===== src/rtl/control_fsm_pkg.sv =====
// Shared definitions for the CR16-subset fetch/execute controller.
//   - opcode (instr[15:12]) and extension (instr[7:4]) encodings
//   - branch/jump condition codes (instr[11:8])
//   - PSR bit positions, shared with the special-register block
//   - mux select encodings and FSM state encodings
// LUI lives on opcode 1110; opcode 1111 is left undefined and executes as a NOP.
package control_fsm_pkg;

  // Opcodes, instr[15:12]
  localparam logic [3:0] OP_RTYPE = 4'h0;
  localparam logic [3:0] OP_ANDI  = 4'h1;
  localparam logic [3:0] OP_ORI   = 4'h2;
  localparam logic [3:0] OP_XORI  = 4'h3;
  localparam logic [3:0] OP_SPEC  = 4'h4;  // LOAD/STOR/JAL/Jcond
  localparam logic [3:0] OP_ADDI  = 4'h5;
  localparam logic [3:0] OP_SHIFT = 4'h8;  // LSH (R) and LSHI (I)
  localparam logic [3:0] OP_SUBI  = 4'h9;
  localparam logic [3:0] OP_CMPI  = 4'hB;
  localparam logic [3:0] OP_BCOND = 4'hC;
  localparam logic [3:0] OP_MOVI  = 4'hD;
  localparam logic [3:0] OP_LUI   = 4'hE;

  // R-type extension codes, instr[7:4] under OP_RTYPE
  localparam logic [3:0] EXT_AND  = 4'h1;
  localparam logic [3:0] EXT_OR   = 4'h2;
  localparam logic [3:0] EXT_XOR  = 4'h3;
  localparam logic [3:0] EXT_ADD  = 4'h5;
  localparam logic [3:0] EXT_SUB  = 4'h9;
  localparam logic [3:0] EXT_CMP  = 4'hB;
  localparam logic [3:0] EXT_MOV  = 4'hD;

  // Extension under OP_SHIFT selecting the register form
  localparam logic [3:0] EXT_LSH  = 4'h4;

  // Extension codes under OP_SPEC
  localparam logic [3:0] EXT_LOAD  = 4'h0;
  localparam logic [3:0] EXT_STOR  = 4'h4;
  localparam logic [3:0] EXT_JAL   = 4'h8;
  localparam logic [3:0] EXT_JCOND = 4'hC;

  // Condition codes, instr[11:8]
  localparam logic [3:0] CC_EQ = 4'h0;
  localparam logic [3:0] CC_NE = 4'h1;
  localparam logic [3:0] CC_CS = 4'h2;
  localparam logic [3:0] CC_CC = 4'h3;
  localparam logic [3:0] CC_HI = 4'h4;
  localparam logic [3:0] CC_LS = 4'h5;
  localparam logic [3:0] CC_GT = 4'h6;
  localparam logic [3:0] CC_LE = 4'h7;
  localparam logic [3:0] CC_FS = 4'h8;
  localparam logic [3:0] CC_FC = 4'h9;
  localparam logic [3:0] CC_LO = 4'hA;
  localparam logic [3:0] CC_HS = 4'hB;
  localparam logic [3:0] CC_LT = 4'hC;
  localparam logic [3:0] CC_GE = 4'hD;
  localparam logic [3:0] CC_UC = 4'hE;
  localparam logic [3:0] CC_NV = 4'hF;

  // PSR bit indices
  localparam int PSR_C = 0;
  localparam int PSR_L = 2;
  localparam int PSR_F = 5;
  localparam int PSR_Z = 6;
  localparam int PSR_N = 7;

  // pc_src encodings
  localparam logic [1:0] PC_SRC_INC  = 2'b00;
  localparam logic [1:0] PC_SRC_DISP = 2'b01;
  localparam logic [1:0] PC_SRC_REG  = 2'b10;

  // reg_wr_src encodings
  localparam logic [1:0] WB_ALU  = 2'b00;
  localparam logic [1:0] WB_MEM  = 2'b01;
  localparam logic [1:0] WB_LINK = 2'b10;

  // imm_ext encodings
  localparam logic [1:0] IMM_SEXT = 2'b00;
  localparam logic [1:0] IMM_ZEXT = 2'b01;
  localparam logic [1:0] IMM_HIGH = 2'b10;

  typedef enum logic [2:0] {
    S_FETCH  = 3'd0,
    S_LATCH  = 3'd1,
    S_EXEC   = 3'd2,
    S_LDWAIT = 3'd3,
    S_LDWB   = 3'd4,
    S_STORE  = 3'd5
  } state_e;

  // R-type ALU extensions that the datapath implements
  function automatic logic is_rtype_alu(input logic [3:0] ext);
    return (ext == EXT_AND) || (ext == EXT_OR)  || (ext == EXT_XOR) ||
           (ext == EXT_ADD) || (ext == EXT_SUB) || (ext == EXT_CMP) ||
           (ext == EXT_MOV);
  endfunction

endpackage


===== src/rtl/control_fsm_cond_eval.sv =====
// Branch/jump condition evaluator (purely combinational).
// Ports:
//   cond  in  4   condition code from instr[11:8]
//   psr   in  16  processor status word (C,L,F,Z,N used)
//   taken out 1   condition holds
module control_fsm_cond_eval
  import control_fsm_pkg::*;
(
  input  logic [3:0]  cond,
  input  logic [15:0] psr,
  output logic        taken
);

  logic c_f, l_f, f_f, z_f, n_f;
  logic unused_psr_bits;

  assign c_f = psr[PSR_C];
  assign l_f = psr[PSR_L];
  assign f_f = psr[PSR_F];
  assign z_f = psr[PSR_Z];
  assign n_f = psr[PSR_N];

  assign unused_psr_bits = ^{psr[15:8], psr[4:3], psr[1]};

  always_comb begin
    taken = 1'b0;
    case (cond)
      CC_EQ: taken = z_f;
      CC_NE: taken = ~z_f;
      CC_CS: taken = c_f;
      CC_CC: taken = ~c_f;
      CC_HI: taken = l_f;
      CC_LS: taken = ~l_f;
      CC_GT: taken = n_f;
      CC_LE: taken = ~n_f;
      CC_FS: taken = f_f;
      CC_FC: taken = ~f_f;
      CC_LO: taken = ~l_f & ~z_f;
      CC_HS: taken = l_f | z_f;
      CC_LT: taken = ~n_f & ~z_f;
      CC_GE: taken = n_f | z_f;
      CC_UC: taken = 1'b1;
      default: taken = 1'b0;
    endcase
  end

endmodule


===== src/rtl/control_fsm.sv =====
// Multi-cycle fetch/execute controller for the 16-bit CR16-subset CPU.
// Drives the special-register block strobes (instr_en, pc_en, flag enables),
// register-file, ALU-mux and memory controls from state + current instr.
// Ports:
//   clk, reset        clock; asynchronous active-high reset
//   instr, psr        instruction register and processor status inputs
//   instr_en, pc_en   load IR / load PC strobes
//   pc_src            00 PC+1, 01 PC+disp, 10 Rtarget
//   mem_addr_sel      0 PC, 1 Raddr
//   mem_wr_en         memory write strobe
//   reg_wr_en         register-file write strobe
//   reg_wr_src        00 ALU, 01 memory, 10 PC+1 link
//   alu_b_sel         0 Rsrc, 1 extended immediate
//   imm_ext           00 sext, 01 zext, 10 imm<<8
//   alu_op            ALU operation code
//   cmp_f_en, of_f_en, z_f_en   flag-group update strobes
//   state_out         current state (debug)
module control_fsm
  import control_fsm_pkg::*;
#(
  parameter int MEM_LAT = 1
) (
  input  logic        clk,
  input  logic        reset,
  input  logic [15:0] instr,
  input  logic [15:0] psr,
  output logic        instr_en,
  output logic        pc_en,
  output logic [1:0]  pc_src,
  output logic        mem_addr_sel,
  output logic        mem_wr_en,
  output logic        reg_wr_en,
  output logic [1:0]  reg_wr_src,
  output logic        alu_b_sel,
  output logic [1:0]  imm_ext,
  output logic [3:0]  alu_op,
  output logic        cmp_f_en,
  output logic        of_f_en,
  output logic        z_f_en,
  output logic [2:0]  state_out
);

  localparam int CNT_W = $clog2(MEM_LAT + 1);
  localparam logic [CNT_W-1:0] CNT_LAST = CNT_W'(MEM_LAT - 1);

  state_e           state_q, state_d;
  logic [CNT_W-1:0] cnt_q, cnt_d;

  logic [3:0] op, ext;
  logic       taken;
  logic       is_load, is_stor, wait_done;
  logic       unused_instr_bits;

  assign op  = instr[15:12];
  assign ext = instr[7:4];

  // Rdest/Rsrc/imm low nibble feed the datapath directly, not this block.
  assign unused_instr_bits = ^instr[3:0];

  assign is_load   = (op == OP_SPEC) && (ext == EXT_LOAD);
  assign is_stor   = (op == OP_SPEC) && (ext == EXT_STOR);
  assign wait_done = (cnt_q == CNT_LAST);

  control_fsm_cond_eval u_cond_eval (
    .cond  (instr[11:8]),
    .psr   (psr),
    .taken (taken)
  );

  always_ff @(posedge clk or posedge reset) begin
    if (reset) begin
      state_q <= S_FETCH;
      cnt_q   <= '0;
    end else begin
      state_q <= state_d;
      cnt_q   <= cnt_d;
    end
  end

  // Next state; the wait counter restarts on every state change so both
  // FETCH and LDWAIT always dwell exactly MEM_LAT cycles.
  always_comb begin
    state_d = S_FETCH;
    case (state_q)
      S_FETCH:  state_d = wait_done ? S_LATCH : S_FETCH;
      S_LATCH:  state_d = S_EXEC;
      S_EXEC: begin
        if (is_load)      state_d = S_LDWAIT;
        else if (is_stor) state_d = S_STORE;
        else              state_d = S_FETCH;
      end
      S_LDWAIT: state_d = wait_done ? S_LDWB : S_LDWAIT;
      S_LDWB:   state_d = S_FETCH;
      S_STORE:  state_d = S_FETCH;
      default:  state_d = S_FETCH;
    endcase
    cnt_d = (state_d == state_q) ? cnt_q + 1'b1 : '0;
  end

  // Output decode; every strobe defaults low so reset (state forced to
  // FETCH) silences all of them immediately.
  always_comb begin
    instr_en     = 1'b0;
    pc_en        = 1'b0;
    pc_src       = PC_SRC_INC;
    mem_addr_sel = 1'b0;
    mem_wr_en    = 1'b0;
    reg_wr_en    = 1'b0;
    reg_wr_src   = WB_ALU;
    alu_b_sel    = 1'b0;
    imm_ext      = IMM_SEXT;
    alu_op       = 4'h0;
    cmp_f_en     = 1'b0;
    of_f_en      = 1'b0;
    z_f_en       = 1'b0;
    case (state_q)
      S_LATCH: instr_en = 1'b1;
      S_EXEC: begin
        // LOAD/STOR defer their single PC update to LDWB/STORE.
        pc_en = 1'b1;
        case (op)
          OP_RTYPE: begin
            if (is_rtype_alu(ext)) begin
              alu_op    = ext;
              reg_wr_en = (ext != EXT_CMP);
              of_f_en   = (ext == EXT_ADD) || (ext == EXT_SUB);
              cmp_f_en  = (ext == EXT_CMP);
              z_f_en    = (ext == EXT_ADD) || (ext == EXT_SUB) || (ext == EXT_CMP);
            end
          end
          OP_ADDI, OP_SUBI: begin
            alu_op    = op;
            alu_b_sel = 1'b1;
            reg_wr_en = 1'b1;
            of_f_en   = 1'b1;
            z_f_en    = 1'b1;
          end
          OP_CMPI: begin
            alu_op    = op;
            alu_b_sel = 1'b1;
            cmp_f_en  = 1'b1;
            z_f_en    = 1'b1;
          end
          OP_ANDI, OP_ORI, OP_XORI: begin
            alu_op    = op;
            alu_b_sel = 1'b1;
            imm_ext   = IMM_ZEXT;
            reg_wr_en = 1'b1;
          end
          OP_MOVI: begin
            alu_op    = op;
            alu_b_sel = 1'b1;
            reg_wr_en = 1'b1;
          end
          OP_LUI: begin
            alu_op    = op;
            alu_b_sel = 1'b1;
            imm_ext   = IMM_HIGH;
            reg_wr_en = 1'b1;
          end
          OP_SHIFT: begin
            if (ext == EXT_LSH) begin
              alu_op    = ext;
              reg_wr_en = 1'b1;
            end else if (ext[3:1] == 3'b000) begin
              // LSHI: ext[0] carries the shift direction, amount in imm.
              alu_op    = op;
              alu_b_sel = 1'b1;
              reg_wr_en = 1'b1;
            end
          end
          OP_SPEC: begin
            case (ext)
              EXT_LOAD, EXT_STOR: pc_en = 1'b0;
              EXT_JAL: begin
                reg_wr_en  = 1'b1;
                reg_wr_src = WB_LINK;
                pc_src     = PC_SRC_REG;
              end
              EXT_JCOND: pc_src = taken ? PC_SRC_REG : PC_SRC_INC;
              default: ;
            endcase
          end
          OP_BCOND: pc_src = taken ? PC_SRC_DISP : PC_SRC_INC;
          default: ;
        endcase
      end
      S_LDWAIT: mem_addr_sel = 1'b1;
      S_LDWB: begin
        reg_wr_en  = 1'b1;
        reg_wr_src = WB_MEM;
        pc_en      = 1'b1;
      end
      S_STORE: begin
        mem_addr_sel = 1'b1;
        mem_wr_en    = 1'b1;
        pc_en        = 1'b1;
      end
      default: ;
    endcase
  end

  assign state_out = state_q;

endmodule


===== config.mk =====
export PLATFORM = asap7
export DESIGN_NAME = control_fsm
export DESIGN_NICKNAME = d
export VERILOG_FILES = /design/src/rtl/control_fsm_pkg.sv /design/src/rtl/control_fsm_cond_eval.sv /design/src/rtl/control_fsm.sv
export SDC_FILE = /design/constraint.sdc
export NUM_CORES = 1
export LEC_CHECK = 0
export BUFFER_PORTS_ARGS = -buffer_cell BUFx3_ASAP7_75t_R
export CAP_MARGIN = 10
export CORE_MARGIN = 1
export CORE_UTILIZATION = 46
export CORNER = BC
export DETAILED_ROUTE_END_ITERATION = 7
export MAX_ROUTING_LAYER = M5
export PLACE_DENSITY = 0.82
export SYNTH_ARGS = -nofsm -noshare
export SYNTH_HDL_FRONTEND = slang
export SYNTH_SLANG_ARGS = --single-unit

===== constraint.sdc =====
# times in ps, capacitances in fF
create_clock -name clk -period 210 [get_ports clk]
set_input_delay 42 -clock clk [delete_from_list [all_inputs] [get_ports clk]]
set_output_delay 42 -clock clk [all_outputs]
set_load 2 [all_outputs]

===== asap7_excerpts/config.mk =====
# Excerpt of asap7/config.mk
# A value set with ?= is a default, which the design's own settings replace.
export DONT_USE_CELLS          = *x1p*_ASAP7* *xp*_ASAP7*
export DONT_USE_CELLS          += SDF* ICG*
export IO_PLACER_H             ?= M4
export IO_PLACER_V             ?= M5
export MIN_ROUTING_LAYER       ?= M2
export MIN_CLK_ROUTING_LAYER   ?= M4
export MAX_ROUTING_LAYER       ?= M7

===== asap7_excerpts/tech.lef =====
# Excerpt of asap7/lef/asap7_tech_1x_201209.lef
LAYER M2
  TYPE ROUTING ;
  DIRECTION HORIZONTAL ;
  WIDTH 0.018 ;
  PITCH 0.045 0.036 ;
END M2
LAYER M3
  TYPE ROUTING ;
  DIRECTION VERTICAL ;
  PITCH 0.036 ;
  WIDTH 0.018 ;
END M3
LAYER M4
  TYPE ROUTING ;
  DIRECTION HORIZONTAL ;
  PITCH 0.048 ;
  WIDTH 0.024 ;
END M4
LAYER M5
  TYPE ROUTING ;
  DIRECTION VERTICAL ;
  PITCH 0.048 ;
  WIDTH 0.024 ;
END M5
LAYER M6
  TYPE ROUTING ;
  DIRECTION HORIZONTAL ;
  PITCH 0.064 ;
  WIDTH 0.032 ;
END M6
LAYER M7
  TYPE ROUTING ;
  DIRECTION VERTICAL ;
  PITCH 0.064 ;
  WIDTH 0.032 ;
  TYPE ROUTING ;
  DIRECTION VERTICAL ;
END M7
# Excerpt of asap7/lef/asap7sc7p5t_28_R_1x_220121a.lef
SITE asap7sc7p5t
  CLASS CORE ;
  SIZE 0.054 BY 0.270 ;
END asap7sc7p5t

===== asap7_excerpts/setRC.tcl =====
# Excerpt of asap7/setRC.tcl
# kohm/um and fF/um, for estimates until the routed wires are extracted.
set_layer_rc -layer M2 -resistance 4.62311E-02 -capacitance 1.84542E-01
set_layer_rc -layer M3 -resistance 3.63251E-02 -capacitance 1.53955E-01
set_layer_rc -layer M4 -resistance 2.03083E-02 -capacitance 1.89434E-01
set_layer_rc -layer M5 -resistance 1.93005E-02 -capacitance 1.71593E-01
set_layer_rc -layer M6 -resistance 1.18619E-02 -capacitance 1.76146E-01
set_layer_rc -layer M7 -resistance 1.25311E-02 -capacitance 1.47030E-01
set_wire_rc -signal -resistance 3.23151E-02 -capacitance 1.73323E-01
set_wire_rc -clock -resistance 5.13971E-02 -capacitance 1.44549E-01

===== asap7_excerpts/cells.lib =====
/* Excerpt of the cell library that the flow read, with its values unchanged. Cells: for some kinds
   of gate, the type with the most total area after synthesis (run 1). It also covers part of the
   worst setup path after synthesis (run 1). Delay tables are given for some arcs of that path. Of
   an arc's conditions, only those that set its delay on the path are kept. All files have the units
   and conditions of the first. Everything else is left out. */
/* asap7/lib/NLDM/asap7sc7p5t_AO_RVT_FF_nldm_211120.lib.gz */
library (asap7sc7p5t_AO_RVT_FF_nldm_211120) {
  delay_model : table_lookup;
  capacitive_load_unit (1,ff);
  leakage_power_unit : "1pW";
  time_unit : "1ps";
  voltage_unit : "1V";
  input_threshold_pct_fall : 50;
  input_threshold_pct_rise : 50;
  nom_temperature : 0;
  nom_voltage : 0.77;
  output_threshold_pct_fall : 50;
  output_threshold_pct_rise : 50;
  slew_lower_threshold_pct_fall : 10;
  slew_lower_threshold_pct_rise : 10;
  slew_upper_threshold_pct_fall : 90;
  slew_upper_threshold_pct_rise : 90;
  operating_conditions (PVT_0P77V_0C) {
    process : 1;
    temperature : 0;
    voltage : 0.77;
  }
  cell (AO21x1_ASAP7_75t_R) {
    area : 0.08748;
    leakage_power () {
      value : 82.0151;
    }
    pin (Y) {
      direction : output;
      function : "(A1 * A2) + (B)";
    }
    pin (A1) {
      direction : input;
      capacitance : 0.620008;
      rise_capacitance : 0.620008;
      fall_capacitance : 0.611597;
    }
    pin (A2) {
      direction : input;
      capacitance : 0.634173;
      rise_capacitance : 0.634173;
      fall_capacitance : 0.634001;
    }
    pin (B) {
      direction : input;
      capacitance : 0.634463;
      rise_capacitance : 0.626818;
      fall_capacitance : 0.634463;
    }
  }
}
/* asap7/lib/NLDM/asap7sc7p5t_INVBUF_RVT_FF_nldm_220122.lib.gz */
library (asap7sc7p5t_INVBUF_RVT_FF_nldm_211120) {
  lu_table_template (delay_template_7x7_x1) {
    variable_1 : input_net_transition;
    variable_2 : total_output_net_capacitance;
  }
  cell (BUFx6f_ASAP7_75t_R) {
    area : 0.1458;
    pin (Y) {
      direction : output;
      function : "A";
      timing () {
        related_pin : "A";
        timing_sense : positive_unate;
        timing_type : combinational;
        cell_rise (delay_template_7x7_x1) {
          index_1 ("5, 10, 20, 40, 80, 160, 320");
          index_2 ("2.88, 5.76, 11.52, 23.04, 46.08, 92.16, 184.32");
          values ( \
            "11.1796, 12.8783, 15.8158, 21.211, 31.6714, 52.4367, 93.878", \
            "12.7552, 14.4453, 17.3573, 22.7503, 33.1754, 54.0266, 95.4381", \
            "15.2904, 17.0001, 19.9247, 25.3504, 35.7968, 56.5456, 97.9057", \
            "18.7636, 20.5212, 23.5191, 28.9429, 39.4394, 60.216, 101.649", \
            "23.2679, 25.1298, 28.2278, 33.6601, 44.03, 64.9119, 106.453", \
            "28.7549, 30.8306, 34.1025, 39.6278, 50.11, 70.8639, 112.367", \
            "34.8474, 37.2272, 40.9109, 46.8083, 57.3144, 77.7961, 119.399" \
          );
        }
      }
    }
    pin (A) {
      direction : input;
      capacitance : 1.33316;
      rise_capacitance : 1.33316;
      fall_capacitance : 1.32962;
    }
  }
  cell (INVx1_ASAP7_75t_R) {
    area : 0.04374;
    leakage_power () {
      value : 32.6162;
    }
    pin (Y) {
      direction : output;
      function : "!A";
    }
    pin (A) {
      direction : input;
      capacitance : 0.683716;
      rise_capacitance : 0.683678;
      fall_capacitance : 0.683716;
    }
  }
}
/* asap7/lib/NLDM/asap7sc7p5t_OA_RVT_FF_nldm_211120.lib.gz */
library (asap7sc7p5t_OA_RVT_FF_nldm_211120) {
  lu_table_template (delay_template_7x7_x1) {
    variable_1 : input_net_transition;
    variable_2 : total_output_net_capacitance;
  }
  cell (OA211x2_ASAP7_75t_R) {
    area : 0.11664;
    pin (Y) {
      direction : output;
      function : "(A1 * B * C) + (A2 * B * C)";
      timing () {
        related_pin : "A1";
        timing_sense : positive_unate;
        timing_type : combinational;
        cell_fall (delay_template_7x7_x1) {
          index_1 ("5, 10, 20, 40, 80, 160, 320");
          index_2 ("1.44, 2.88, 5.76, 11.52, 23.04, 46.08, 92.16");
          values ( \
            "22.3442, 25.1284, 29.6738, 37.3822, 51.3795, 78.402, 132.084", \
            "23.382, 26.1797, 30.7215, 38.4405, 52.4282, 79.4527, 133.122", \
            "25.5373, 28.3181, 32.8476, 40.5566, 54.5544, 81.5686, 135.231", \
            "29.6306, 32.4652, 37.0322, 44.7566, 58.7274, 85.7134, 139.375", \
            "35.9326, 38.8888, 43.6299, 51.5342, 65.6721, 92.6947, 146.304", \
            "45.5305, 48.688, 53.6975, 61.8847, 76.2066, 103.418, 157.27", \
            "60.4809, 63.9684, 69.401, 77.8479, 92.7163, 119.754, 173.453" \
          );
        }
      }
    }
    pin (A1) {
      direction : input;
      capacitance : 0.541166;
      rise_capacitance : 0.536639;
      fall_capacitance : 0.541166;
    }
    pin (A2) {
      direction : input;
      capacitance : 0.570419;
      rise_capacitance : 0.570067;
      fall_capacitance : 0.570419;
    }
    pin (B) {
      direction : input;
      capacitance : 0.437017;
      rise_capacitance : 0.437017;
      fall_capacitance : 0.430291;
    }
    pin (C) {
      direction : input;
      capacitance : 0.447261;
      rise_capacitance : 0.447261;
      fall_capacitance : 0.439142;
    }
  }
  cell (OA21x2_ASAP7_75t_R) {
    area : 0.10206;
    leakage_power () {
      value : 118.393;
    }
    pin (Y) {
      direction : output;
      function : "(A1 * B) + (A2 * B)";
    }
    pin (A1) {
      direction : input;
      capacitance : 0.618357;
      rise_capacitance : 0.61012;
      fall_capacitance : 0.618357;
    }
    pin (A2) {
      direction : input;
      capacitance : 0.64849;
      rise_capacitance : 0.64849;
      fall_capacitance : 0.648421;
    }
    pin (B) {
      direction : input;
      capacitance : 0.636321;
      rise_capacitance : 0.636321;
      fall_capacitance : 0.629252;
    }
  }
}
/* asap7/lib/NLDM/asap7sc7p5t_SIMPLE_RVT_FF_nldm_211120.lib.gz */
library (asap7sc7p5t_SIMPLE_RVT_FF_nldm_250407) {
  lu_table_template (delay_template_7x7) {
    variable_1 : input_net_transition;
    variable_2 : total_output_net_capacitance;
  }
  cell (AND2x2_ASAP7_75t_R) {
    area : 0.08748;
    cell_leakage_power : 91.3895;
    leakage_power () {
      value : 91.3895;
    }
    pin (Y) {
      direction : output;
      function : "(A * B)";
    }
    pin (A) {
      direction : input;
      capacitance : 0.565527;
      rise_capacitance : 0.565527;
      fall_capacitance : 0.554236;
    }
    pin (B) {
      direction : input;
      capacitance : 0.577011;
      rise_capacitance : 0.576139;
      fall_capacitance : 0.577011;
    }
  }
  cell (XOR2x2_ASAP7_75t_R) {
    area : 0.16038;
    pin (Y) {
      direction : output;
      function : "(A * !B) + (!A * B)";
      timing () {
        related_pin : "A";
        timing_sense : negative_unate;
        timing_type : combinational;
        when : "B";
        cell_fall (delay_template_7x7) {
          index_1 ("5, 10, 20, 40, 80, 160, 320");
          index_2 ("1.44, 2.88, 5.76, 11.52, 23.04, 46.08, 92.16");
          values ( \
            "19.1436, 21.2926, 25.0195, 31.9113, 45.3634, 72.1093, 125.618", \
            "20.5074, 22.6615, 26.3878, 33.2715, 46.7338, 73.4786, 126.983", \
            "22.6027, 24.7534, 28.4857, 35.3801, 48.8287, 75.5924, 129.065", \
            "25.2016, 27.3556, 31.0843, 37.9586, 51.4128, 78.1805, 131.688", \
            "28.6225, 30.7832, 34.5207, 41.3986, 54.843, 81.574, 135.087", \
            "32.7921, 34.9818, 38.7319, 45.6163, 59.0565, 85.794, 139.272", \
            "37.1392, 39.3838, 43.1689, 50.1333, 63.5726, 90.2993, 143.778" \
          );
        }
      }
    }
    pin (A) {
      direction : input;
      capacitance : 0.995826;
      rise_capacitance : 0.918719;
      fall_capacitance : 0.995826;
    }
    pin (B) {
      direction : input;
      capacitance : 1.08174;
      rise_capacitance : 1.08174;
      fall_capacitance : 1.0752;
    }
  }
}
/* asap7/lib/NLDM/asap7sc7p5t_SEQ_RVT_FF_nldm_220123.lib */
library (asap7sc7p5t_SEQ_RVT_FF_nldm_220123) {
  cell (DFFASRHQNx1_ASAP7_75t_R) {
    area : 0.37908;
    leakage_power () {
      value : 190.671;
    }
    pin (QN) {
      direction : output;
      function : "IQN";
    }
    pin (CLK) {
      direction : input;
      capacitance : 0.503152;
      rise_capacitance : 0.503152;
      fall_capacitance : 0.502958;
    }
    pin (D) {
      direction : input;
      capacitance : 0.623429;
      rise_capacitance : 0.623429;
      fall_capacitance : 0.620511;
    }
    pin (RESETN) {
      direction : input;
      capacitance : 0.802909;
      rise_capacitance : 0.802909;
      fall_capacitance : 0.800303;
    }
    pin (SETN) {
      direction : input;
      capacitance : 1.16446;
      rise_capacitance : 1.16211;
      fall_capacitance : 1.16446;
    }
    ff (IQN,IQNN) {
      clear : "!SETN";
      clocked_on : "CLK";
      next_state : "!D";
      preset : "!RESETN";
    }
  }
}

# After elaboration in Yosys (flattened, before gate mapping)

Index checks and enable logic that the tools add are counted.

Output and inout port bits: 22
Input port bits: 34
Logic and storage cells: 123
Bits in registers: 4

Eq/ne operators: 42
Add/sub/neg operators: 1
Multiplexer cells: 46
Bitwise logic cells: 9
Reductions and logical operators: 23

Operator list:

| kind                                           | count |
|---|---|
| == test 4 bit (second input constant)          | 18 |
| == test 4 x 3 -> 1 bit (second input constant) | 8 |
| == test 4 x 2 -> 1 bit (second input constant) | 6 |
| two-way mux 1 bit                              | 20 |
| two-way mux 4 bit                              | 4 |
| case mux 2 bit (2 select lines)                | 4 |
| case mux 1 bit (15 select lines)               | 1 |
| == test 4 x 1 -> 1 bit (second input constant) | 3 |
| logical NOT 4 bit                              | 3 |
| case mux 1 bit (2 select lines)                | 6 |
| case mux 3 bit (4 select lines)                | 1 |
| case mux 4 bit (3 select lines)                | 1 |
| two-way mux 2 bit                              | 5 |
| two-way mux 3 bit                              | 3 |
| logical OR 1 bit                               | 8 |
| OR reduction 2 bit                             | 4 |
| OR reduction 8 bit                             | 1 |
| OR reduction 7 bit                             | 1 |
| == test 3 x 2 -> 1 bit (second input constant) | 2 |
| == test 3 bit (second input constant)          | 2 |
| logical NOT 3 bit                              | 2 |
| OR reduction 3 bit                             | 2 |
| inverter 1 bit                                 | 5 |
| != test 4 bit (second input constant)          | 1 |
| other kinds (7)                                | 10 |

# Logic depth before layout (Yosys ltp)

Gate-level depths: netlist (run 1).

Word-level depth: 10
Gate-level depth with buffers: 6
Gate-level depth less buffers: 5

# Hierarchy

From an unflattened synthesis (run 1), not the netlist that was laid out.

Cells, all modules: 126
Area, all modules: 12.685 um^2

By module, submodules not included:

| module                | times used | cells each | area an instance (um^2) | sequential area each (um^2) |
|---|---|---|---|---|
| control_fsm           | 1          | 97         | 9.783                   | 1.137 |
| control_fsm_cond_eval | 1          | 29         | 2.901                   | 0.000 |

# Worst setup path before layout (run 1)

Ideal clock, no wire load.

Path type: input-to-output
From: input port instr[9]
To: output port pc_src[1]
Buffers on the path: 1
Required time: 168.0 ps
Stages: 6
Data arrival time: 159.9 ps
Path slack: 8.1 ps
Cells stage by stage: BUFx6f -> XOR2x2 -> AO22x1 -> AO32x1 -> AO221x1 -> OA211x2

Cells in the longest elaborated chain, start to end: 6

Ends and longest elaborated chain:

| element                                     | RTL line                    | text |
|---|---|---|
| start: declaration                          | control_fsm.sv:25           | `input logic [15:0] instr,` |
| == test 4 bit, or another cell as far along | control_fsm_cond_eval.sv:27 | `case (cond)` |
| case mux 1 bit (15 select lines) (*)        | control_fsm_cond_eval.sv:27 |  |
| two-way mux 2 bit (*)                       | control_fsm.sv:180          | `EXT_JCOND: pc_src = taken ? PC_SRC_REG : PC_SRC_INC;` |
| case mux 2 bit (2 select lines) (*)         | control_fsm.sv:173          | `case (ext)` |
| case mux 2 bit (2 select lines) (*)         | control_fsm.sv:121          | `case (op)` |
| two-way mux 2 bit (*)                       | control_fsm.sv:116          | `case (state_q)` |
| end: declaration                            | control_fsm.sv:29           | `output logic [1:0] pc_src,` |

Mark *: on every way between the ends. The rest lies on a longest branch, timed or not.

# Worst setup path after layout (run 1)

Same ends and word-level chain as after synthesis.

# Cells and area after synthesis (run 1), for the excerpt's cell types

Cells by type:

| library cell     | count | area of all instances (um^2) |
|---|---|---|
| AND2x2           | 15    | 1.312 |
| DFFASRHQNx1      | 3     | 1.137 |
| AO21x1           | 12    | 1.050 |
| OA21x2           | 7     | 0.714 |
| INVx1            | 16    | 0.700 |
| BUFx6f           | 4     | 0.583 |
| OA211x2          | 3     | 0.350 |
| XOR2x2           | 1     | 0.160 |
| other types (24) | 64    | 6.780 |
| total            | 125   | 12.787 |

# Cell delays on the worst setup path before layout (run 1)

Ideal clock, no wire load.

Path type: input-to-output
Input arrival: 42.0 ps

Arc by arc:

| library cell | timing arc | edge in and out | slew at the input (ps) | load capacitance (fF) | cell delay (ps) |
|---|---|---|---|---|---|
| BUFx6f       | A->Y       | rise->rise      | 0.0                    | 6.49                  | 11.7 |
| XOR2x2       | A->Y       | rise->fall      | 9.8                    | 0.43                  | 19.0 |
| AO22x1       | B1->Y      | fall->fall      | 6.0                    | 0.51                  | 17.5 |
| AO32x1       | A3->Y      | fall->fall      | 7.3                    | 0.53                  | 21.7 |
| AO221x1      | C->Y       | fall->fall      | 7.9                    | 1.19                  | 23.3 |
| OA211x2      | A1->Y      | fall->fall      | 11.1                   | 2.00                  | 24.7 |

Data arrival time: 159.9 ps
Required time: 168.0 ps
Path slack: 8.1 ps

==> qor.yml, run 1 <==
use_m2: 0.156
yosys_warnings: 1
stdcell_area_sq_um: 19.4
setup_ws_ps: -2.62
finalSetupTns_ps: -2.62
ys_ff_latch: 3
cp_max_fo: 8
rsz0062_at_grt: "true"
ys.flop_type: "DFFASRHQNx1"
status: "finished, violations left"
finalCritPeriodShare: 1.01
failed_checks: "negative setup slack"
io_pins: 56
grt_pass1_vias: 1311
clk_pin_slew_ps: 7
arrival_ps: 171
via_count: 1353
die_w_um: 7.27
fin_nets: 219
cts_tree: "done"
vias_per_cell: 6.09
drc_errors: 0
avgSynthCellArea_sq_um: 0.102
endpoint_kind: "primary output"
design.die.area_sq_um: 52.9
yosysTopAreaCellShare: 0.103
tightest_slew_ps: 31.4
grt_pass1_wl_um: 531
ant_nets: 0
design.core.area_sq_um: 26.9
syn_area_sq_um: 12.8
drv_cap: 0
postSynth.asyncResetShare: 1.00
hold_class: "in -> async"
period_minus_slack_ps: 213
initial_core_util: 0.476
grt_max_degree: 11
ctsHtreeMaxLevel: 1
syn_to_final_growth_pct: 51.5
cp-startpoint: "instr[9]"
yosys-top-cells-area: "AND2x2, DFFASRHQNx1, AO21x1"
startpoint_type: "input pin"
drive_gt1_frac: 0.587
finalWirelength_um: 315
fmax_mhz: 4700
power_density_nw_per_um2: 16800
routedWlPerCell_um: 1.42
antenna_cells: 0
critical_path_required_ps: 168
drt_first_pass_iters: 3
slew_headroom: 0.902
hold_buffers: 0
hold-worst-slack_ps: 15.9
fin_worst_skew_ps: 0.902
track_usage: 0.0987
clk_latency_ps: 25
ys_seq_area_frac: 0.0889
cts_buffers: 3
hold_viol: 0
finalMaxSlewViolations: 0
hpwl_um: 271
cts_sinks: 3
p_leak_nw: 13.6
critical_path_class: "in -> out"
row_count: 19
place_congestion: 0.531
yosysTopAreaCell: "AND2x2"
m4_usage: 0.0171
clockBufferDepth: 2
use_m3: 0.164
peakVddDrop_mv: 11.2
rrSetupSlack_ps: 54
clock_tree.root_cell: "BUFx2"
r2r-start: "state_out[0]$_DFF_PP0_"
port_buffers: 40
grt-busiest-layer: "M3"
synth.distinct_cells: 32
largest_reg_flops: 3
dpl_cell_area_sq_um: 18.0
die_y_um: 7.27
syn_inst: 125
grt-ovfl-total: 0
setup_violations: 1
drt_iter0_markers: 6
==> critical path, cell delays in order <==
cell,delay (ps)
BUFx12f,11
XOR2x2,19
AO22x1,17
AO32x1,19
AO221x1,24
OA211x2,23
BUFx3,14
==> cells by family (layout without fill, tap and decap cells) <==
| kind of cell | count (synthesis) | count (layout) | synth area share |
|---|---|---|---|
| AO/OA/AOI/OAI | 37 | 37 | 0.309 |
| XOR/XNOR | 4 | 4 | 0.0502 |
| buffers and inverters | 24 | 81 | 0.133 |
| flip-flops | 3 | 3 | 0.0889 |
| other | 1 | 3 | 0.00342 |
| AND/OR/NAND/NOR | 56 | 56 | 0.415 |
==> placed cells by master (no fill, tap or decap), drive strengths merged <==
cell / Yosys / routed
OR3: 4 / 4
INV: 16 / 16
NOR2: 9 / 9
AOI21: 1 / 1
BUF: 8 / 65
AND5: 3 / 3
NAND3: 1 / 1
TIEHI: 1 / 3
OR4: 4 / 4
AND2: 16 / 16
AO21: 12 / 12
OA21: 7 / 7
XOR2: 1 / 1
AO32: 7 / 7
OAI21: 3 / 3
AND3: 7 / 7
NAND2: 5 / 5
XNOR2: 3 / 3
OA211: 3 / 3
OR2: 4 / 4
AND4: 3 / 3
DFFASRHQN: 3 / 3
AO22: 3 / 3
AO221: 1 / 1
==> cell type report <==
class / instances / area, sq um
Fill cell: 143 / 7.49
Sequential cell: 3 / 1.14
Clock buffer: 4 / 0.292
Tie cell: 3 / 0.131
Inverter: 16 / 0.744
Tap cell: 38 / 1.11
Timing Repair Buffer: 61 / 6.04
Multi-Input combinational cell: 97 / 9.93
==> cells in the mapped netlist, types with 2 or more instances <==
master	count
AND5x1	3
NAND2x1	5
AO22x1	3
OAI21x1	3
NOR2x1	8
AND3x1	7
INVx1	16
DFFASRHQNx1	3
OR4x1	3
OA211x2	3
AND4x1	2
AND2x2	15
AO21x1	12
BUFx6f	4
BUFx3	2
OA21x2	7
XNOR2x2	3
OR2x2	4
AO32x1	6
OR3x1	4
==> layer usage <==
metal / wire length [um] / up-vias / part of all wire
M7: 0 / - / 0
M6: 0 / 0 / 0
M5: 17 / 0 / 0.054
M4: 33 / 22 / 0.10
M3: 157 / 93 / 0.50
M2: 106 / 680 / 0.34
M1: - / 558 / -
==> through the flow <==
| stage | utilization | cells | setup slack (ps) | total power, mW |
|---|---|---|---|---|
| 2_1_floorplan | - | 127 | 8.12 | 0.185 |
| 3_3_place_gp | 0.671 | 214 | -10.5 | 0.270 |
| 3_5_place_dp | 0.671 | 214 | -11.7 | 0.274 |
| 4_1_cts | 0.716 | 221 | -2.91 | 0.324 |
| 5_1_grt | 0.721 | 222 | -5.81 | 0.339 |
| 6_report | 0.721 | 222 | -2.62 | 0.326 |
==> final timing paths <==
path / endpoint / depth (start not counted)
setup reg to reg: state_out[2]$_DFF_PP0_ / 5
hold reg to reg: state_out[2]$_DFF_PP0_ / 2
hold / removal: state_out[2]$_DFF_PP0_ / 2
min in group clk: state_out[2]$_DFF_PP0_ / 2
max in group asynchronous: state_out[1]$_DFF_PP0_ / 2
setup / recovery: pc_src[1] / 7
==> repair_timing <==
action                                  CTS  global route
resized for setup                        16             2
pin swaps                                 8             5
setup buffers                             3             1
endpoints found under the setup margin    7             7
cloned                                    0             0
==> where the power goes <==
group | switching [mW] | internal (mW) | leakage [nW] | total [mW]
Sequential | 0.00932 | 0.0325 | 0.330 | 0.0418
Clock | 0.0115 | 0.0248 | 0.174 | 0.0363
Combinational | 0.109 | 0.138 | 13.1 | 0.248
Total | 0.130 | 0.196 | 13.6 | 0.326
Note: power is estimated with default switching activity, not from simulation.
==> run 2: changes to the inputs <==
--- a/config.mk
+++ b/config.mk
@@ -5,14 +5,16 @@
 export SDC_FILE = /design/constraint.sdc
 export NUM_CORES = 1
 export LEC_CHECK = 0
-export BUFFER_PORTS_ARGS = -buffer_cell BUFx3_ASAP7_75t_R
+export ABC_AREA = 1
 export CAP_MARGIN = 10
 export CORE_MARGIN = 1
-export CORE_UTILIZATION = 46
+export CORE_UTILIZATION = 50
 export CORNER = BC
 export DETAILED_ROUTE_END_ITERATION = 7
+export DONT_BUFFER_PORTS = 1
 export MAX_ROUTING_LAYER = M5
-export PLACE_DENSITY = 0.82
+export PLACE_DENSITY = 0.68
+export RECOVER_POWER = 25
 export SYNTH_ARGS = -nofsm -noshare
 export SYNTH_HDL_FRONTEND = slang
 export SYNTH_SLANG_ARGS = --single-unit
==> qor.yml, run 2 <==
slew_headroom: 0.862
grt_max_degree: 8
antenna_cells: 0
seqPwrFrac: 0.187
clk_latency_ps: 25
avgSynthCellArea_sq_um: 0.103
pwr-share-clk: 0.150
ctsHtreeMaxLevel: 1
fmax_mhz: 4890
cts_tree: "done"
instances_no_fill: 191
peakVddDrop_mv: 10.1
synth_comb_area_leader: "simple AND/OR/NAND/NOR gates"
clockBufferDepth: 2
cp_max_fo: 6
fillerInstances: 179
yosys_warnings: 1
rrSetupSlack_ps: 63
arrival_ps: 163
grt_pass1_wl_um: 501
syn_area_sq_um: 15.3
yosysTopAreaCell: "OAI21x1"
ys.flop_type: "DFFASRHQNx1"
synthXorXnorAreaFrac: 0
finalWirelength_um: 298
status: "finished clean"
hold_buffers: 0
cts_buffers: 3
hold_class: "in -> async"
dp.cells: 187
grt-ovfl-total: 0
net-switching-power_uw: 122
yosysTopAreaCellShare: 0.122
clock_tree.root_cell: "BUFx2"
ys_seq_area_frac: 0.0746
p_int_uw: 113
max_stage_delay_ps: 47
r2r-start: "state_out[1]$_DFF_PP0_"
vias_per_cell: 6.14
cts_sinks: 3
cp_cell_sequence: "INVx3, AND3x2, AND3x4, NAND2x1, AOI21x1"
startpoint_type: "register"
regToRegEndpoint: "state_out[0]$_DFF_PP0_"
port_buffers: 0
final_cell_mix: "NAND2x1, NOR2x1, INVx1"
syn_inst: 148
syn_to_final_growth_pct: 6.98
synthSimpleGateAreaFrac: 0.500
critical_path_class: "reg -> out"
place_congestion: 0.532
grt_pass1_vias: 1128
die_y_um: 7.52
final_util: 0.554
fin_worst_skew_ps: 0.689
ys_ff_latch: 3
hold-worst-slack_ps: 5.47
die_w_um: 7.52
drt_iter0_markers: 15
endpoint_kind: "primary output"
synth-compound-area-share: 0.294
period_minus_slack_ps: 205
via_count: 1172
synth_common_cells: "NAND2x1, NOR2x1, INVx1, OAI21x1, AND3x1"
finalCritPeriodShare: 0.975
initial_core_util: 0.518
p_leak_nw: 9.30
finalSetupTns_ps: 0
io_pins: 56
drive_gt1_frac: 0.225
postSynth.asyncResetShare: 1.00
finalMaxSlewViolations: 0
yosysMostFrequentCell: "NAND2x1"
synth.distinct_cells: 26
critical_path_required_ps: 168
ant_nets: 0
clk_pin_slew_ps: 7
seqCellArea_sq_um: 1.14
design.core.area_sq_um: 29.5
row_count: 20
track_usage: 0.0842
drc_errors: 0
tightest_slew_ps: 44.1
synth_fa_ha_area_frac: 0
hpwl_um: 273
p_comb_frac: 0.663
routedWlPerCell_um: 1.56
drt_first_pass_iters: 2
fin_nets: 186
hold_viol: 0
cts_setup_buffers: 0
multi_input_area_sq_um: 12.1
layout_commonest_cell: "NAND2x1"
swShare: 0.518
largest_reg_flops: 3
slowest_stage: "DFFASRHQNx1"
rsz0062_at_grt: "false"
drv_cap: 0
yosys-top-cells-area: "OAI21x1, NAND2x1, NOR2x1"
setup_violations: 0
power_density_nw_per_um2: 14400
stdcell_area_sq_um: 16.3
reg2reg_depth: 5
dpl_cell_area_sq_um: 16.0
design.die.area_sq_um: 56.6
==> run 2: changes by cell type in the layout (fill, tap and decap cells not counted), sizes merged, moves of 7 or more <==
cell,previous run,this run
AND2,16,7
AND3,7,14
AO32,7,0
AOI21,1,8
BUF,65,6
INV,16,25
NAND2,5,22
NOR2,9,23
OAI21,3,16
==> run 2: how the worst max path moves through the flow <==
stage                                      start        end  depth (start not counted)
final                     state_out[1]$_DFF_PP0_  pc_src[1]                          5
after global routing      state_out[1]$_DFF_PP0_      pc_en                          5
after CTS                 state_out[1]$_DFF_PP0_  pc_src[1]                          5
after detailed placement  state_out[1]$_DFF_PP0_      pc_en                          5
after global placement    state_out[1]$_DFF_PP0_      pc_en                          5
after floorplan           state_out[1]$_DFF_PP0_  pc_src[1]                          6
==> run 2: layout make-up <==
type / instances / area share
clock buffer: 4 / 0.0179
inverter: 25 / 0.0786
multi-input combinational: 114 / 0.744
sequential: 3 / 0.0697
tap: 40 / 0.0715
tie: 3 / 0.00804
timing repair buffer: 2 / 0.0107
==> run 2: per-stage QoR <==
| step | setup slack (ps) | power [mW] |
|---|---|---|
| finish | 5.32 | 0.235 |
| global route | 0.512 | 0.246 |
| CTS | 4.88 | 0.238 |
| detailed placement | 24.2 | 0.201 |
| global placement | 25.2 | 0.199 |
| floorplan | 20.4 | 0.192 |
==> run 2: power groups by stage <==
stage | registers, mW | clock network [mW] | logic, mW
after floorplan | 0.0462 | 0 | 0.146
after global placement | 0.0439 | 0 | 0.155
after detailed placement | 0.0443 | 0 | 0.157
after CTS | 0.0440 | 0.0359 | 0.158
after global routing | 0.0447 | 0.0370 | 0.164
final | 0.0440 | 0.0353 | 0.156
==> run 2: layer usage <==
layer / wire length (um) / GRT usage
M6: 0 / -
M4: 34 / 0.0237
M7: 0 / -
M5: 18 / 0.0257
M2: 110 / 0.146
M3: 135 / 0.122
==> run 2: cells by family after synthesis <==
group | count (synthesis)
and+or+nand+nor | 76
AOI/OAI and AO/OA | 38
buffers and inverters | 30
DFF | 3
other | 1
==> run 2: worst max-delay path, delay by kind of cell, from the launching register on <==
family	cells	cell delay [ps]
flops	1	47
compound gates	1	13
simple gates	3	63
buf+inv	1	13
==> run 2: repair_timing <==
action / 4_1_cts / 5_1_grt
gates resized for setup: 1 / 0
hold endpoints to repair: 0 / 0
endpoints found under the setup margin: 5 / 0
==> run 3: changes to the inputs <==
--- a/config.mk
+++ b/config.mk
@@ -7,13 +7,15 @@
 export LEC_CHECK = 0
 export ABC_AREA = 1
 export CAP_MARGIN = 10
+export CELL_PAD_IN_SITES_DETAIL_PLACEMENT = 1
+export CELL_PAD_IN_SITES_GLOBAL_PLACEMENT = 1
 export CORE_MARGIN = 1
-export CORE_UTILIZATION = 50
+export CORE_UTILIZATION = 45
 export CORNER = BC
 export DETAILED_ROUTE_END_ITERATION = 7
 export DONT_BUFFER_PORTS = 1
 export MAX_ROUTING_LAYER = M5
-export PLACE_DENSITY = 0.68
+export PLACE_DENSITY_LB_ADDON = 0.1
 export RECOVER_POWER = 25
 export SYNTH_ARGS = -nofsm -noshare
 export SYNTH_HDL_FRONTEND = slang
==> qor.yml, run 3 (synthesized netlist as in run 2, its figures left out) <==
status: "finished clean"
hold-worst-slack_ps: 5.88
final_cell_mix: "NAND2x1, NOR2x1, INVx1"
ctsHtreeMaxLevel: 1
finalWirelength_um: 340
reg2reg_depth: 5
setup_ws_ps: 7.48
slowest_stage: "DFFASRHQNx1"
p_leak_nw: 9.39
grt_max_degree: 11
clock_tree.root_cell: "BUFx2"
r2r-start: "state_out[1]$_DFF_PP0_"
finalCritPeriodShare: 0.964
rrSetupSlack_ps: 65
grt-ovfl-total: 0
drc_errors: 0
place_congestion: 0.525
drive_gt1_frac: 0.232
endpoint: "pc_en"
track_usage: 0.0929
total_power_uw: 242
die_w_um: 7.82
cts_tree: "done"
die_y_um: 7.82
startpoint_type: "register"
hold_class: "in -> async"
row_count: 21
cp-startpoint: "state_out[1]$_DFF_PP0_"
clk_pin_slew_ps: 7
largest_reg_flops: 3
ant_nets: 0
design.die.area_sq_um: 61.2
port_buffers: 0
final_util: 0.503
regToRegEndpoint: "state_out[0]$_DFF_PP0_"
drt_iter0_markers: 15
via_count: 1204
critical_path_class: "reg -> out"
slew_headroom: 0.853
design.core.area_sq_um: 32.8
peakVddDrop_mv: 10.0
cp_cell_sequence: "INVx3, AND3x4, INVx2, AO21x1, OAI21x1"
hpwl_um: 303
drt_first_pass_iters: 2
critical_path_required_ps: 168
endpoint_kind: "primary output"
finalMaxSlewViolations: 0
cp_num_buf_inv: 2
grt_pass1_vias: 1252
syn_to_final_growth_pct: 8.12
cts_sinks: 3
initial_core_util: 0.466
clockBufferDepth: 2
clk_latency_ps: 25
place_ws_ps: 9.25
fmax_mhz: 4940
tightest_slew_ps: 47.2
rsz0062_at_grt: "false"
arrival_ps: 161
cts_buffers: 3
hold_viol: 0
antenna_cells: 0
fin_worst_skew_ps: 0.762
vias_per_cell: 6.24
period_minus_slack_ps: 203
layout_commonest_cell: "NAND2x1"
setup_violations: 0
power_density_nw_per_um2: 14700
crit_cells: 5
finalSetupTns_ps: 0
grt_pass1_wl_um: 560
max_stage_delay_ps: 47
routedWlPerCell_um: 1.76
io_pins: 56
cp_max_fo: 10
fin_nets: 186
critPathTopFamily: "flip-flops"
drv_cap: 0
cts_setup_buffers: 0
==> run 3: cell count changes in the layout (fill, tap and decap cells not counted) <==
cell,delta
AND3x2,-1
AND3x4,+1
INVx1,-1
INVx2,+1
==> run 3: metal layers <==
layer,global-route usage,routed length [um],share of wire,up-vias
M3,0.146,158,0.46,70
M1,-,-,-,484
M2,0.144,121,0.36,629
M6,-,0,0,0
M5,0.0267,20,0.059,0
M7,-,0,0,-
M4,0.0313,39,0.11,21
==> run 3: worst register-to-register path, delay by kind of cell (launching register included) <==
kind	cells	stage delay, ps
AND/OR/NAND/NOR	3	62
buffers and inverters	1	14
AO/OA/AOI/OAI	1	8
flip-flops	1	47
==> run 3: layout make-up <==
type	instances	area (sq um)
clock buffers	4	0.292
fillers	274	16.3
inverters	25	1.30
multi-input cells	114	12.2
repair buffers	2	0.175
flip-flops and latches	3	1.14
well taps	42	1.22
tie cells	3	0.131
==> run 3: timing repair <==
| action | 4_1_cts | 5_1_grt |
|---|---|---|
| endpoints found under the hold margin | 0 | 0 |
| resized for setup | 2 | 1 |
| hold buffers | 0 | 0 |
| pin swaps | 0 | 1 |
| endpoints found under the setup margin | 8 | 1 |
==> run 3: per-stage QoR <==
stage	instance area, sq um	instances
after global placement	16.1	189
after floorplan	15.3	150
final	16.5	193
after CTS	16.5	193
after global routing	16.5	193
after detailed placement	16.1	189
==> run 3: report_power, final <==
| part | switching (mW) | internal [mW] |
|---|---|---|
| combinational | 0.104 | 0.0601 |
| sequential | 0.0100 | 0.0325 |
| clock | 0.0108 | 0.0248 |
==> run 3: worst min path at each step <==
stage	from	endpoint	slack, ps	cells past startpoint
floorplan	reset	state_out[0]$_DFF_PP0_	33	1
global placement	reset	state_out[0]$_DFF_PP0_	34	1
detailed placement	reset	state_out[1]$_DFF_PP0_	36	1
CTS	reset	state_out[0]$_DFF_PP0_	6	1
global route	reset	state_out[0]$_DFF_PP0_	5	1
finish	reset	state_out[0]$_DFF_PP0_	6	1
